This run uses the ASAP7 PDK with modified .lib files. The gates' delay, capacitance and power values were changed, so the results differ from those of the original ASAP7. The other PDK files (.lef, .gds, wire RC) are unchanged.

## src/rtl/rf_wb_arbiter_pkg.sv

```systemverilog
`default_nettype none
// ============================================================================
// Module   : rf_wb_arbiter_pkg
// Purpose  : Shared CPU parameters for the writeback path: datapath width,
//            register index width, writeback requester count and requester
//            IDs. Also provides a small modulo-wrap helper for round-robin
//            index arithmetic.
// Ports    : (package, no ports)
// Revision : 1.0 - initial release
// ============================================================================
package rf_wb_arbiter_pkg;

    localparam int CPU_WORD    = 32;  // datapath width
    localparam int CPU_REG_LOG = 5;   // register index width (32 registers)
    localparam int CPU_NREQ    = 3;   // writeback requesters

    // Writeback requester IDs (slice index on the wb_* buses)
    localparam int REQ_LSU = 0;
    localparam int REQ_MDU = 1;
    localparam int REQ_ALU = 2;

    // Wrap an index known to be in [0, 2*n) back into [0, n).
    function automatic int rr_wrap(input int idx, input int n);
        return (idx >= n) ? (idx - n) : idx;
    endfunction

endpackage
`default_nettype wire

```

## src/rtl/rf_wb_arbiter_rr_arbiter.sv

```systemverilog
`default_nettype none
// ============================================================================
// Module   : rr_arbiter
// Purpose  : NREQ-way round-robin arbiter. The pointer names the requester
//            with highest priority; search order is ptr, ptr+1, ... mod NREQ.
//            After a grant to i the pointer moves to (i+1) mod NREQ; with no
//            grant it holds.
// Ports    : clk     - clock
//            rst     - synchronous active-high reset (pointer -> 0)
//            req_i   - request vector (already qualified by the caller)
//            grant_o - one-hot grant, combinational from req_i and pointer
// Revision : 1.0 - initial release
// ============================================================================
module rr_arbiter
    import rf_wb_arbiter_pkg::*;
#(
    parameter int NREQ = CPU_NREQ
) (
    input  logic            clk,
    input  logic            rst,
    input  logic [NREQ-1:0] req_i,
    output logic [NREQ-1:0] grant_o
);

    localparam int PW = (NREQ > 1) ? $clog2(NREQ) : 1;

    logic [PW-1:0] ptr_q;
    logic [PW-1:0] ptr_d;

    // Walk the offsets from farthest to nearest so the request closest to
    // the pointer is the last to be written and therefore wins.
    always_comb begin
        int idx;
        grant_o = '0;
        ptr_d   = ptr_q;
        idx     = 0;
        for (int off = NREQ - 1; off >= 0; off--) begin
            idx = rr_wrap(int'(ptr_q) + off, NREQ);
            if (req_i[idx]) begin
                grant_o      = '0;
                grant_o[idx] = 1'b1;
                ptr_d        = PW'(rr_wrap(idx + 1, NREQ));
            end
        end
    end

    always_ff @(posedge clk) begin
        if (rst) begin
            ptr_q <= '0;
        end else begin
            ptr_q <= ptr_d;
        end
    end

endmodule
`default_nettype wire

```

## src/rtl/rf_wb_arbiter.sv

```systemverilog
`default_nettype none
// ============================================================================
// Module   : rf_wb_arbiter
// Purpose  : Register-file writeback arbiter with scoreboard. Grants one of
//            NREQ writeback requesters per cycle (round-robin), registers the
//            winning rd/data onto the register-file write port one cycle
//            later, and tracks a per-register busy bitmap set by issue-stage
//            allocation and cleared by writeback.
// Ports    : clk, rst            - clock, synchronous active-high reset
//            wb_valid/wb_ready   - per-requester writeback handshake
//            wb_rd/wb_data       - requester i destination/value at slice i
//            alloc_valid/_rd     - issue-stage destination reservation
//            alloc_ready         - reservation accepted (register not busy)
//            rs0/rs1/rs2         - issue-stage source indices
//            src_busy            - bit k set when rsk has a pending write
//            rf_we/rf_rd/rf_wdata- registered register-file write port
//            flush               - pipeline flush, clears all busy bits
//            wb_err              - sticky: writeback to a non-busy register
// Revision : 1.0 - initial release
// ============================================================================
module rf_wb_arbiter
    import rf_wb_arbiter_pkg::*;
#(
    parameter int WORD    = CPU_WORD,
    parameter int REG_LOG = CPU_REG_LOG,
    parameter int NREQ    = CPU_NREQ
) (
    input  logic                    clk,
    input  logic                    rst,
    input  logic [NREQ-1:0]         wb_valid,
    output logic [NREQ-1:0]         wb_ready,
    input  logic [NREQ*REG_LOG-1:0] wb_rd,
    input  logic [NREQ*WORD-1:0]    wb_data,
    input  logic                    alloc_valid,
    input  logic [REG_LOG-1:0]      alloc_rd,
    output logic                    alloc_ready,
    input  logic [REG_LOG-1:0]      rs0,
    input  logic [REG_LOG-1:0]      rs1,
    input  logic [REG_LOG-1:0]      rs2,
    output logic [2:0]              src_busy,
    output logic                    rf_we,
    output logic [REG_LOG-1:0]      rf_rd,
    output logic [WORD-1:0]         rf_wdata,
    input  logic                    flush,
    output logic                    wb_err
);

    localparam int NREG = 1 << REG_LOG;

    logic [NREG-1:0]    busy_q;
    logic [NREG-1:0]    busy_d;
    logic               rf_we_q;
    logic [REG_LOG-1:0] rf_rd_q;
    logic [WORD-1:0]    rf_wdata_q;
    logic               wb_err_q;
    logic               wb_err_d;

    logic [NREQ-1:0]    req_gated;
    logic [NREQ-1:0]    grant;
    logic [REG_LOG-1:0] sel_rd;
    logic [WORD-1:0]    sel_data;
    logic               handshake;
    logic               wr_en;
    logic               alloc_set;

    // No grant can be issued while in reset or during a flush cycle; gating
    // the requests also keeps the round-robin pointer still in those cycles.
    assign req_gated = (rst || flush) ? '0 : wb_valid;

    rr_arbiter #(
        .NREQ (NREQ)
    ) u_rr_arbiter (
        .clk     (clk),
        .rst     (rst),
        .req_i   (req_gated),
        .grant_o (grant)
    );

    // A grant is only produced for a valid requester, so ready == grant
    // already implies valid && ready.
    assign wb_ready  = grant;
    assign handshake = |grant;

    // One-hot grant makes an OR-mux sufficient.
    always_comb begin
        sel_rd   = '0;
        sel_data = '0;
        for (int i = 0; i < NREQ; i++) begin
            if (grant[i]) begin
                sel_rd   = sel_rd   | wb_rd[i*REG_LOG +: REG_LOG];
                sel_data = sel_data | wb_data[i*WORD +: WORD];
            end
        end
    end

    // r0 is hardwired: its grants are consumed but never written or tracked.
    assign wr_en = handshake && (sel_rd != '0);

    assign alloc_ready = !rst && !flush
                       && ((alloc_rd == '0) || !busy_q[alloc_rd]);
    assign alloc_set   = alloc_valid && alloc_ready && (alloc_rd != '0);

    // A register being allocated is never busy, so it cannot also be the
    // register being cleared this cycle; both updates can apply together.
    always_comb begin
        busy_d = busy_q;
        if (wr_en) begin
            busy_d[sel_rd] = 1'b0;
        end
        if (alloc_set) begin
            busy_d[alloc_rd] = 1'b1;
        end
        if (flush) begin
            busy_d = '0;
        end
    end

    assign wb_err_d = wb_err_q || (wr_en && !busy_q[sel_rd]);

    always_ff @(posedge clk) begin
        if (rst) begin
            busy_q     <= '0;
            rf_we_q    <= 1'b0;
            rf_rd_q    <= '0;
            rf_wdata_q <= '0;
            wb_err_q   <= 1'b0;
        end else begin
            busy_q   <= busy_d;
            rf_we_q  <= wr_en;
            wb_err_q <= wb_err_d;
            if (wr_en) begin
                rf_rd_q    <= sel_rd;
                rf_wdata_q <= sel_data;
            end
        end
    end

    assign rf_we    = rf_we_q;
    assign rf_rd    = rf_rd_q;
    assign rf_wdata = rf_wdata_q;
    assign wb_err   = wb_err_q;

    // busy_q[0] is never set, but the explicit r0 test keeps intent obvious.
    assign src_busy[0] = (rs0 != '0) && busy_q[rs0];
    assign src_busy[1] = (rs1 != '0) && busy_q[rs1];
    assign src_busy[2] = (rs2 != '0) && busy_q[rs2];

endmodule
`default_nettype wire

```

## config.mk

```make
export PLATFORM = asap7
export DESIGN_NAME = rf_wb_arbiter
export DESIGN_NICKNAME = d
export VERILOG_FILES = /design/src/rtl/rf_wb_arbiter_pkg.sv /design/src/rtl/rf_wb_arbiter_rr_arbiter.sv /design/src/rtl/rf_wb_arbiter.sv
export SDC_FILE = /design/constraint.sdc
export NUM_CORES = 1
export LEC_CHECK = 0
export BC_NLDM_LIB_FILES = /design/modified/asap7sc7p5t_AO_RVT_FF_nldm_211120.lib /design/modified/asap7sc7p5t_INVBUF_RVT_FF_nldm_220122.lib /design/modified/asap7sc7p5t_OA_RVT_FF_nldm_211120.lib /design/modified/asap7sc7p5t_SIMPLE_RVT_FF_nldm_211120.lib /design/modified/asap7sc7p5t_SEQ_RVT_FF_nldm_220123.lib
export BUFFER_PORTS_ARGS = -buffer_cell BUFx4_ASAP7_75t_R
export CELL_PAD_IN_SITES_DETAIL_PLACEMENT = 0
export CELL_PAD_IN_SITES_GLOBAL_PLACEMENT = 1
export CORE_ASPECT_RATIO = 0.9
export CORE_MARGIN = 1.5
export CORE_UTILIZATION = 30
export CORNER = BC
export DETAILED_ROUTE_END_ITERATION = 6
export PLACE_DENSITY = 0.63
export SKIP_LAST_GASP = 1
export SYNTH_ARGS = -nofsm -noshare
export SYNTH_HDL_FRONTEND = slang
export SYNTH_SLANG_ARGS = --single-unit
```

## constraint.sdc

```tcl
# times in ps, capacitances in fF
create_clock -name clk -period 390 [get_ports clk]
set_input_delay 19.5 -clock clk [delete_from_list [all_inputs] [get_ports clk]]
set_output_delay 19.5 -clock clk [all_outputs]
set_load 2 [all_outputs]
```

## asap7_excerpts/config.mk

```make
# Excerpt of asap7/config.mk
# The design's config.mk overrides what is set with ?=.
export DONT_USE_CELLS          = *x1p*_ASAP7* *xp*_ASAP7*
export DONT_USE_CELLS          += SDF* ICG*
export PLACE_DENSITY ?= 0.60
export MIN_ROUTING_LAYER       ?= M2
export MIN_CLK_ROUTING_LAYER   ?= M4
export MAX_ROUTING_LAYER       ?= M7
```

## asap7_excerpts/tech.lef

```lef
# Excerpt of asap7/lef/asap7_tech_1x_201209.lef
LAYER M2
  TYPE ROUTING ;
  DIRECTION HORIZONTAL ;
  WIDTH 0.018 ;
  PITCH 0.045 0.036 ;
END M2
LAYER M3
  TYPE ROUTING ;
  DIRECTION VERTICAL ;
  PITCH 0.036 ;
  WIDTH 0.018 ;
END M3
LAYER M4
  TYPE ROUTING ;
  DIRECTION HORIZONTAL ;
  PITCH 0.048 ;
  WIDTH 0.024 ;
END M4
LAYER M5
  TYPE ROUTING ;
  DIRECTION VERTICAL ;
  PITCH 0.048 ;
  WIDTH 0.024 ;
END M5
LAYER M6
  TYPE ROUTING ;
  DIRECTION HORIZONTAL ;
  PITCH 0.064 ;
  WIDTH 0.032 ;
END M6
LAYER M7
  TYPE ROUTING ;
  DIRECTION VERTICAL ;
  PITCH 0.064 ;
  WIDTH 0.032 ;
  TYPE ROUTING ;
  DIRECTION VERTICAL ;
END M7
# Excerpt of asap7/lef/asap7sc7p5t_28_R_1x_220121a.lef
SITE asap7sc7p5t
  CLASS CORE ;
  SIZE 0.054 BY 0.270 ;
END asap7sc7p5t
```

## asap7_excerpts/setRC.tcl

```tcl
# Excerpt of asap7/setRC.tcl
# kohm/um and fF/um, for estimates until the routed wires are extracted.
set_layer_rc -layer M2 -resistance 4.62311E-02 -capacitance 1.84542E-01
set_layer_rc -layer M3 -resistance 3.63251E-02 -capacitance 1.53955E-01
set_layer_rc -layer M4 -resistance 2.03083E-02 -capacitance 1.89434E-01
set_layer_rc -layer M5 -resistance 1.93005E-02 -capacitance 1.71593E-01
set_layer_rc -layer M6 -resistance 1.18619E-02 -capacitance 1.76146E-01
set_layer_rc -layer M7 -resistance 1.25311E-02 -capacitance 1.47030E-01
set_wire_rc -signal -resistance 3.23151E-02 -capacitance 1.73323E-01
set_wire_rc -clock -resistance 5.13971E-02 -capacitance 1.44549E-01
```

## asap7_excerpts/modified/cells.lib

```liberty
/* modified .lib (not the original values) */
/* An excerpt, not the whole library; the values are the modified ones that the flow read. It holds,
   for a selection of cell families, the type with the most instances after synthesis. Some cells of
   the worst setup path after layout are included. Delay tables are given for some arcs of that
   path, cut to the rows and columns near its slews and loads. Where several tables fit an arc's
   edges, the slowest sets its delay; tables that set no delay on this path are left out. The other
   tables are samples, cut to their first index points. Units and nominal conditions, the same in
   each file, are given once. Everything else is left out. */
/* /design/modified/asap7sc7p5t_AO_RVT_FF_nldm_211120.lib (modified) */
library (asap7sc7p5t_AO_RVT_FF_nldm_211120) {
  delay_model : table_lookup;
  capacitive_load_unit (1,ff);
  leakage_power_unit : "1pW";
  time_unit : "1ps";
  voltage_unit : "1V";
  input_threshold_pct_fall : 50;
  input_threshold_pct_rise : 50;
  nom_voltage : 0.77;
  output_threshold_pct_fall : 50;
  output_threshold_pct_rise : 50;
  slew_lower_threshold_pct_fall : 10;
  slew_lower_threshold_pct_rise : 10;
  slew_upper_threshold_pct_fall : 90;
  slew_upper_threshold_pct_rise : 90;
  lu_table_template (delay_template_7x7_x1) {
    variable_1 : input_net_transition;
    variable_2 : total_output_net_capacitance;
  }
  power_lut_template (power_template_7x7_x1) {
    variable_1 : input_transition_time;
    variable_2 : total_output_net_capacitance;
  }
  cell (AO211x2_ASAP7_75t_R) {
    area : 0.23328;
    pin (Y) {
      direction : output;
      function : "(A1 * A2) + (B) + (C)";
      timing () {
        related_pin : "C";
        timing_sense : positive_unate;
        timing_type : combinational;
        when : "(A1 * !A2 * !B)";
        cell_fall (delay_template_7x7_x1) {
          index_1 ("10, 20, 40");
          index_2 ("1.44, 2.88");
          values ( \
            "22.311, 25.5044", \
            "25.7695, 28.9425", \
            "30.6877, 33.9663" \
          );
        }
      }
    }
    pin (A1) {
      direction : input;
      capacitance : 0.98905;
    }
    pin (A2) {
      direction : input;
      capacitance : 0.937217;
    }
    pin (B) {
      direction : input;
      capacitance : 0.894746;
    }
    pin (C) {
      direction : input;
      capacitance : 0.934624;
    }
  }
  cell (AO21x1_ASAP7_75t_R) {
    area : 0.08748;
    leakage_power () {
      value : 106.62;
    }
    pin (Y) {
      direction : output;
      function : "(A1 * A2) + (B)";
      internal_power () {
        related_pin : "B";
        when : "(!A1 * !A2)";
        rise_power (power_template_7x7_x1) {
          index_1 ("5, 10, 20");
          index_2 ("0.72, 1.44");
          values ( \
            "0.170651, 0.17868", \
            "0.162457, 0.169063", \
            "0.15766, 0.163648" \
          );
        }
      }
    }
    pin (A1) {
      direction : input;
      capacitance : 0.613808;
    }
    pin (A2) {
      direction : input;
      capacitance : 0.627831;
    }
    pin (B) {
      direction : input;
      capacitance : 0.628118;
    }
  }
  cell (AOI21x1_ASAP7_75t_R) {
    area : 0.11664;
    pin (Y) {
      direction : output;
      function : "(!A1 * !B) + (!A2 * !B)";
      timing () {
        related_pin : "A2";
        timing_sense : negative_unate;
        timing_type : combinational;
        cell_rise (delay_template_7x7_x1) {
          index_1 ("10, 20, 40");
          index_2 ("0.36, 0.72, 1.44");
          values ( \
            "9.9399, 11.2326, 13.6484", \
            "12.0255, 13.5482, 16.3393", \
            "15.0444, 16.8792, 20.2606" \
          );
        }
      }
    }
    pin (A1) {
      direction : input;
      capacitance : 1.22739;
    }
    pin (A2) {
      direction : input;
      capacitance : 1.07887;
    }
    pin (B) {
      direction : input;
      capacitance : 1.2292;
    }
  }
}
/* /design/modified/asap7sc7p5t_INVBUF_RVT_FF_nldm_220122.lib (modified) */
library (asap7sc7p5t_INVBUF_RVT_FF_nldm_211120) {
  lu_table_template (delay_template_7x7_x1) {
    variable_1 : input_net_transition;
    variable_2 : total_output_net_capacitance;
  }
  cell (BUFx2_ASAP7_75t_R) {
    area : 0.0729;
    leakage_power () {
      value : 104.374;
    }
    pin (Y) {
      direction : output;
      function : "A";
      timing () {
        related_pin : "A";
        timing_sense : positive_unate;
        timing_type : combinational;
        cell_rise (delay_template_7x7_x1) {
          index_1 ("5, 10");
          index_2 ("1.44, 2.88, 5.76");
          values ( \
            "12.063, 14.2371, 18.0921", \
            "13.5125, 15.681, 19.5384" \
          );
        }
      }
    }
    pin (A) {
      direction : input;
      capacitance : 0.525108;
    }
  }
  cell (INVx1_ASAP7_75t_R) {
    area : 0.04374;
    leakage_power () {
      value : 27.3976;
    }
    pin (Y) {
      direction : output;
      function : "!A";
      timing () {
        related_pin : "A";
        timing_sense : negative_unate;
        timing_type : combinational;
        cell_fall (delay_template_7x7_x1) {
          index_1 ("10, 20, 40, 80");
          index_2 ("1.44, 2.88");
          values ( \
            "7.93671, 11.3697", \
            "10.1602, 14.3589", \
            "13.0167, 18.6943", \
            "16.525, 24.021" \
          );
        }
      }
    }
    pin (A) {
      direction : input;
      capacitance : 0.854645;
    }
  }
}
/* /design/modified/asap7sc7p5t_OA_RVT_FF_nldm_211120.lib (modified) */
library (asap7sc7p5t_OA_RVT_FF_nldm_211120) {
  lu_table_template (delay_template_7x7_x1) {
    variable_1 : input_net_transition;
    variable_2 : total_output_net_capacitance;
  }
  power_lut_template (power_template_7x7_x1) {
    variable_1 : input_transition_time;
    variable_2 : total_output_net_capacitance;
  }
  cell (OA211x2_ASAP7_75t_R) {
    area : 0.11664;
    leakage_power () {
      value : 147.226;
    }
    pin (Y) {
      direction : output;
      function : "(A1 * B * C) + (A2 * B * C)";
      timing () {
        related_pin : "A2";
        timing_sense : positive_unate;
        timing_type : combinational;
        cell_fall (delay_template_7x7_x1) {
          index_1 ("5, 10, 20, 40");
          index_2 ("1.44, 2.88");
          values ( \
            "31.3893, 35.3333", \
            "33.2161, 37.1445", \
            "37.5295, 41.4584", \
            "45.4793, 49.3759" \
          );
        }
      }
      internal_power () {
        related_pin : "C";
        when : "(!A1 * A2 * B)";
        rise_power (power_template_7x7_x1) {
          index_1 ("5, 10");
          index_2 ("1.44, 2.88");
          values ( \
            "0.425693, 0.436821", \
            "0.421745, 0.432497" \
          );
        }
      }
    }
    pin (A1) {
      direction : input;
      capacitance : 0.519519;
    }
    pin (A2) {
      direction : input;
      capacitance : 0.547602;
    }
    pin (B) {
      direction : input;
      capacitance : 0.419536;
    }
    pin (C) {
      direction : input;
      capacitance : 0.429371;
    }
  }
}
/* /design/modified/asap7sc7p5t_SIMPLE_RVT_FF_nldm_211120.lib (modified) */
library (asap7sc7p5t_SIMPLE_RVT_FF_nldm_250407) {
  lu_table_template (delay_template_7x7) {
    variable_1 : input_net_transition;
    variable_2 : total_output_net_capacitance;
  }
  cell (AND3x1_ASAP7_75t_R) {
    area : 0.08748;
    cell_leakage_power : 44.4928;
    leakage_power () {
      value : 44.4928;
    }
    pin (Y) {
      direction : output;
      function : "(A * B * C)";
      timing () {
        related_pin : "A";
        timing_sense : positive_unate;
        timing_type : combinational;
        cell_rise (delay_template_7x7) {
          index_1 ("5, 10");
          index_2 ("0.72, 1.44, 2.88");
          values ( \
            "19.7223, 22.9277, 28.4011", \
            "21.2946, 24.4822, 29.9471" \
          );
        }
      }
    }
    pin (A) {
      direction : input;
      capacitance : 0.712121;
    }
    pin (B) {
      direction : input;
      capacitance : 0.667567;
    }
    pin (C) {
      direction : input;
      capacitance : 0.703505;
    }
  }
  cell (NAND2x1_ASAP7_75t_R) {
    area : 0.08748;
    cell_leakage_power : 58.4182;
    leakage_power () {
      value : 58.4182;
    }
    pin (Y) {
      direction : output;
      function : "(!A) + (!B)";
      timing () {
        related_pin : "A";
        timing_sense : negative_unate;
        timing_type : combinational;
        cell_rise (delay_template_7x7) {
          index_1 ("5, 10, 20");
          index_2 ("0.72, 1.44");
          values ( \
            "7.91004, 9.95234", \
            "9.58186, 11.6364", \
            "12.5402, 14.9847" \
          );
        }
      }
    }
    pin (A) {
      direction : input;
      capacitance : 0.938713;
    }
    pin (B) {
      direction : input;
      capacitance : 0.940078;
    }
  }
  cell (NOR2x1_ASAP7_75t_R) {
    area : 0.08748;
    cell_leakage_power : 45.4142;
    leakage_power () {
      value : 45.4142;
    }
    pin (Y) {
      direction : output;
      function : "(!A * !B)";
      timing () {
        related_pin : "A";
        timing_sense : negative_unate;
        timing_type : combinational;
        cell_rise (delay_template_7x7) {
          index_1 ("5, 10");
          index_2 ("0.72, 1.44");
          values ( \
            "10.8458, 13.8654", \
            "12.7939, 15.91" \
          );
        }
      }
    }
    pin (A) {
      direction : input;
      capacitance : 1.3618;
    }
    pin (B) {
      direction : input;
      capacitance : 1.38024;
    }
  }
  cell (OR3x1_ASAP7_75t_R) {
    area : 0.08748;
    cell_leakage_power : 75.719;
    leakage_power () {
      value : 75.719;
    }
    pin (Y) {
      direction : output;
      function : "(A) + (B) + (C)";
    }
    pin (A) {
      direction : input;
      capacitance : 0.804045;
    }
    pin (B) {
      direction : input;
      capacitance : 0.75422;
    }
    pin (C) {
      direction : input;
      capacitance : 0.79491;
    }
  }
  cell (OR5x1_ASAP7_75t_R) {
    area : 0.11664;
    pin (Y) {
      direction : output;
      function : "(A) + (B) + (C) + (D) + (E)";
      timing () {
        related_pin : "E";
        timing_sense : positive_unate;
        timing_type : combinational;
        cell_fall (delay_template_7x7) {
          index_1 ("40, 80");
          index_2 ("0.72, 1.44");
          values ( \
            "54.9875, 59.828", \
            "59.5632, 64.5547" \
          );
        }
      }
    }
    pin (A) {
      direction : input;
      capacitance : 0.697828;
    }
    pin (B) {
      direction : input;
      capacitance : 0.642648;
    }
    pin (C) {
      direction : input;
      capacitance : 0.640183;
    }
    pin (D) {
      direction : input;
      capacitance : 0.640682;
    }
    pin (E) {
      direction : input;
      capacitance : 0.690828;
    }
  }
}
/* /design/modified/asap7sc7p5t_SEQ_RVT_FF_nldm_220123.lib (modified) */
library (asap7sc7p5t_SEQ_RVT_FF_nldm_220123) {
  lu_table_template (delay_template_7x7) {
    variable_1 : input_net_transition;
    variable_2 : total_output_net_capacitance;
  }
  power_lut_template (passive_power_template_7x1) {
    variable_1 : input_transition_time;
  }
  cell (DFFHQNx1_ASAP7_75t_R) {
    area : 0.2916;
    leakage_power () {
      value : 162.754;
    }
    pin (QN) {
      direction : output;
      function : "IQN";
      timing () {
        related_pin : "CLK";
        timing_sense : non_unate;
        timing_type : rising_edge;
        cell_rise (delay_template_7x7) {
          index_1 ("20, 40, 80");
          index_2 ("0.72, 1.44, 2.88, 5.76");
          values ( \
            "60.2478, 65.5478, 74.2064, 88.7042", \
            "66.14, 71.4497, 80.1053, 94.6013", \
            "73.81, 79.1194, 87.7767, 102.275" \
          );
        }
      }
    }
    pin (CLK) {
      direction : input;
      capacitance : 0.53767;
      internal_power () {
        when : "(!D * !QN)";
        fall_power (passive_power_template_7x1) {
          index_1 ("5, 10, 20");
          values ( \
            "0.963518, 0.955741, 0.948819" \
          );
        }
      }
    }
    pin (D) {
      direction : input;
      capacitance : 0.639991;
    }
    ff (IQN,IQNN) {
      clocked_on : "CLK";
      next_state : "!D";
    }
  }
}
```

Results with the modified .lib:
* The excerpt's cells in the synthesized netlist
** Instances and area
- OA211x2 :: number 101, area 11.781 um2
- INVx1 :: number 93, area 4.068 um2
- AO21x1 :: number 77, area 6.736 um2
- DFFHQNx1 :: number 72, area 20.995 um2
- NAND2x1 :: number 71, area 6.211 um2
- BUFx2 :: number 68, area 4.957 um2
- OR3x1 :: number 47, area 4.112 um2
- AOI21x1 :: number 36, area 4.199 um2
- AND3x1 :: number 29, area 2.537 um2
- NOR2x1 :: number 6, area 0.525 um2
- OR5x1 :: number 4, area 0.467 um2
- AO211x2 :: number 3, area 0.700 um2
- types not in the excerpt (23) :: number 123, area 16.198 um2
- all cells :: number 730, area 83.485 um2

* Slew, load and delay along the final worst setup path
Loads are pin plus wire capacitance. Wire resistance can move a delay away from a plain table lookup.
** Start of the path
- Path type :: reg-to-reg
- Launch clock arrival :: 45.8 ps
** Arc by arc
- DFFHQNx1 :: timing arc CLK -> QN, edges rise -> rise, input wire delay 0.0 ps, slew at the input 21.4 ps, output load 1.68 fF, cell delay 67.4 ps
- INVx1 :: timing arc A -> Y, edges rise -> fall, input wire delay 0.1 ps, slew at the input 29.9 ps, output load 2.46 fF, cell delay 14.8 ps
- OA211x2 :: timing arc A1 -> Y, edges fall -> fall, input wire delay 0.6 ps, slew at the input 19.6 ps, output load 0.58 fF, cell delay 33.5 ps
- OA211x2 :: timing arc A2 -> Y, edges fall -> fall, input wire delay 0.0 ps, slew at the input 12.7 ps, output load 0.87 fF, cell delay 32.8 ps
- OR4x1 :: timing arc C -> Y, edges fall -> fall, input wire delay 0.1 ps, slew at the input 13.8 ps, output load 1.08 fF, cell delay 42.5 ps
- AO211x2 :: timing arc C -> Y, edges fall -> fall, input wire delay 0.1 ps, slew at the input 18.2 ps, output load 2.67 fF, cell delay 27.8 ps
- OR3x2 :: timing arc C -> Y, edges fall -> fall, input wire delay 0.2 ps, slew at the input 14.3 ps, output load 12.57 fF, cell delay 63.2 ps
- OR5x1 :: timing arc E -> Y, edges fall -> fall, input wire delay 4.3 ps, slew at the input 62.5 ps, output load 1.40 fF, cell delay 62.1 ps
- AOI21x1 :: timing arc A2 -> Y, edges fall -> rise, input wire delay 0.2 ps, slew at the input 23.6 ps, output load 0.69 fF, cell delay 14.0 ps
** End of the path
- Data arrival time :: 409.6 ps
- Data required time :: 416.8 ps
- Path slack :: 7.2 ps

Results with the modified .lib:
==> impl_metrics.yaml <==
worst_setup_path:
  cpMostUsedCell: "OA211x2"
  cpPeakStageDelay_ps: 67
  critical_path.top_delay_family: "simple AND/OR/NAND/NOR gates"
  cp.arrival_ps: 410
  crit_path_start_kind: "register"
  regToRegSetupSlack_ps: 7
  worstSetupPathType: "register to register"
  endpoint_kind: "register"
  slowest_stage: "DFFHQNx1"
  reg2reg_depth: 8
  r2r_end: "busy_q[4]"
  r2r-start: "busy_q[2]"
  path_cells: "INVx1 -> OA211x2 -> OA211x2 -> OR4x1 -> AO211x2 -> OR3x2 -> OR5x1 -> AOI21x1"
  crit_buf_inv: 1
  crit_start: "busy_q[2]"
  required_ps: 417
  critPathMaxFanout: 13
timing:
  finalMaxSlewViolations: 0
  setup_viol: 0
  min_period_ps: 383
  grt_setup_unrepaired: "false"
  max_slew_margin: 0.483
  timing.fmax_mhz: 2610
  fin_crit_sh: 0.982
  finClkSkew_ps: 3.46
  hold_violations: 0
  setup_tns_ps: 0
  worst_pin_slew_ps: 166
floorplan:
  start_util: 0.304
  num_io_pins: 184
  die_height_um: 18.8
  rows: 58
  core-area_um2: 275
  dieWidth_um: 20.6
  die_area_um2: 388
synth:
  syn_nets: 868
  synthFlopType: "DFFHQNx1"
  yosysUniqueCellTypes: 35
  synth_cells: 730
  syn_area_per_cell_um2: 0.114
  yosysSeqAreaShare: 0.251
  yosys_warnings: 1
  async_reset_ff_frac: 0
  syn_area_um2: 83.5
  ys_ff_latch: 72
layout:
  fin_util: 0.388
  fillCellCount: 1453
  num_antenna_cells: 0
  final_common_cell: "BUFx4"
  drive_above_1_share: 0.467
  areaGrowthSynthToFinish_pct: 27.7
  nNetsFinal: 1044
  final_cell_mix: "BUFx4 (192), OA211x2 (101), INVx1 (93)"
power:
  vdd_ir_drop_max_mv: 2.00
  power.density_mw_per_mm2: 9520
  p_leak_nw: 84.3
clock_network:
  cts_setup_buffers: 0
  cts_tree: "built"
  clockBufferDepth: 2
  cts_resized: 0
  cts_sinks: 72
  cts_buffers: 9
  htreeDepth: 3
  clk_pin_slew_ps: 21
  root_buffer: "BUFx4"
  worstSkewPairLatency_ps: 46
grt:
  grt_max_degree: 39
  gr-total-overflow: 0
  grt_pass1_wl_um: 4140
  grt.total_usage: 0.0843
  grt_pass1_vias: 7036
place:
  hpwl_um: 2180
  io_buffers: 183
  routabilityCongestion: 0.594
drt:
  wl_um: 2810
  viasPerCell: 7.64
  postRouteAntennaNets: 0
  routedWlPerCell_um: 2.74
  drt_iter0_markers: 192
  drc: 0
  dr.pass1.iters: 4
  vias: 7846
run:
  drv_cap: 0
min_path:
  hold_depth: 4
  min_from: "rst"
  holdPathEnd: "u_rr_arbiter.ptr_q[1]"
  hold_class: "input port to register"
run_status:
  status: "complete, no violations"
[kinds of logic after synthesis]
kind of cell	synth area share
DFF	0.251
and+or+nand+nor	0.229
AOI/OAI and AO/OA	0.402
buffers and inverters	0.117
[per-stage QoR]
stage                     instance area (um^2)  hold slack, ps  power, mW  setup WS (ps)  instances
final                                      107            2.54       1.01           7.16       1027
after global routing                       107            3.39       1.04           2.51       1027
after CTS                                  107            1.94       1.02           11.0       1027
after detailed placement                   105            32.7      0.807           20.2       1008
after global placement                     105            32.6      0.807           18.7       1008
after floorplan                           83.5            26.0      0.674           20.1        730
[where the power goes]
group          internal, mW  switching (mW)
registers             0.410         0.00739
clock network        0.0903           0.133
logic                 0.236           0.138
total                 0.736           0.278
[how the worst max path moves through the flow]
stage	to	slack (ps)	depth (start not counted)
after floorplan	wb_err	20	9
after CTS	busy_q[4]	11	8
after detailed placement	wb_err	20	9
after global routing	busy_q[4]	3	8
final	busy_q[4]	7	8
after global placement	wb_err	19	9
[Yosys cell counts, types with 3 or more instances]
library cell / instances / area (um^2)
AND2x2: 11 / 0.962
AND3x1: 29 / 2.54
AND4x1: 5 / 0.510
AO211x2: 3 / 0.700
AO21x1: 77 / 6.74
AO221x1: 4 / 0.583
AO222x2: 32 / 5.60
AOI21x1: 36 / 4.20
AOI221x1: 4 / 0.816
BUFx2: 68 / 4.96
BUFx3: 5 / 0.437
DFFHQNx1: 72 / 21.0
INVx1: 93 / 4.07
NAND2x1: 71 / 6.21
NOR2x1: 6 / 0.525
OA211x2: 101 / 11.8
OA21x2: 11 / 1.12
OAI21x1: 4 / 0.467
OR2x2: 4 / 0.350
OR3x1: 47 / 4.11
OR4x1: 26 / 2.65
OR5x1: 4 / 0.467
[tightest hold or removal path, stage by stage]
cell and delay [ps]:
BUFx2 9, BUFx4 18, OR4x1 18, INVx1 6
[layout make-up]
cell class / count / area (um^2) / area share
Clock buffer: 9 / 0.919 / 0.00861
Clock inverter: 7 / 0.860 / 0.00807
Inverter: 93 / 4.07 / 0.0381
Multi-Input combinational cell: 490 / 52.7 / 0.495
Sequential cell: 72 / 21.0 / 0.197
Tap cell: 116 / 3.38 / 0.0317
Timing Repair Buffer: 240 / 23.7 / 0.222
[flip-flops by register name (all words and copies together), names as in the netlist]
name and cells:
busy_q 31, rf_rd 5, rf_wdata 32, rf_we 1
u_rr_arbiter.ptr_q 2, wb_err 1
[repair_timing]
item,in CTS,in global routing
hold endpoints to repair,2,0
setup endpoints to repair,0,0
hold buffers,3,0
[metal layers]
| layer | wire length [um] | track usage | vias up | part of all wire |
|---|---|---|---|---|
| M4 | 439 | 0.0594 | 59 | 0.16 |
| M5 | 50 | 0.0159 | 0 | 0.018 |
| M3 | 1140 | 0.141 | 540 | 0.41 |
| M7 | 0 | 0 | - | 0 |
| M1 | - | - | 3043 | - |
| M6 | 0 | 0 | 0 | 0 |
| M2 | 1180 | 0.200 | 4204 | 0.42 |
(Power assumes the default switching activity.)
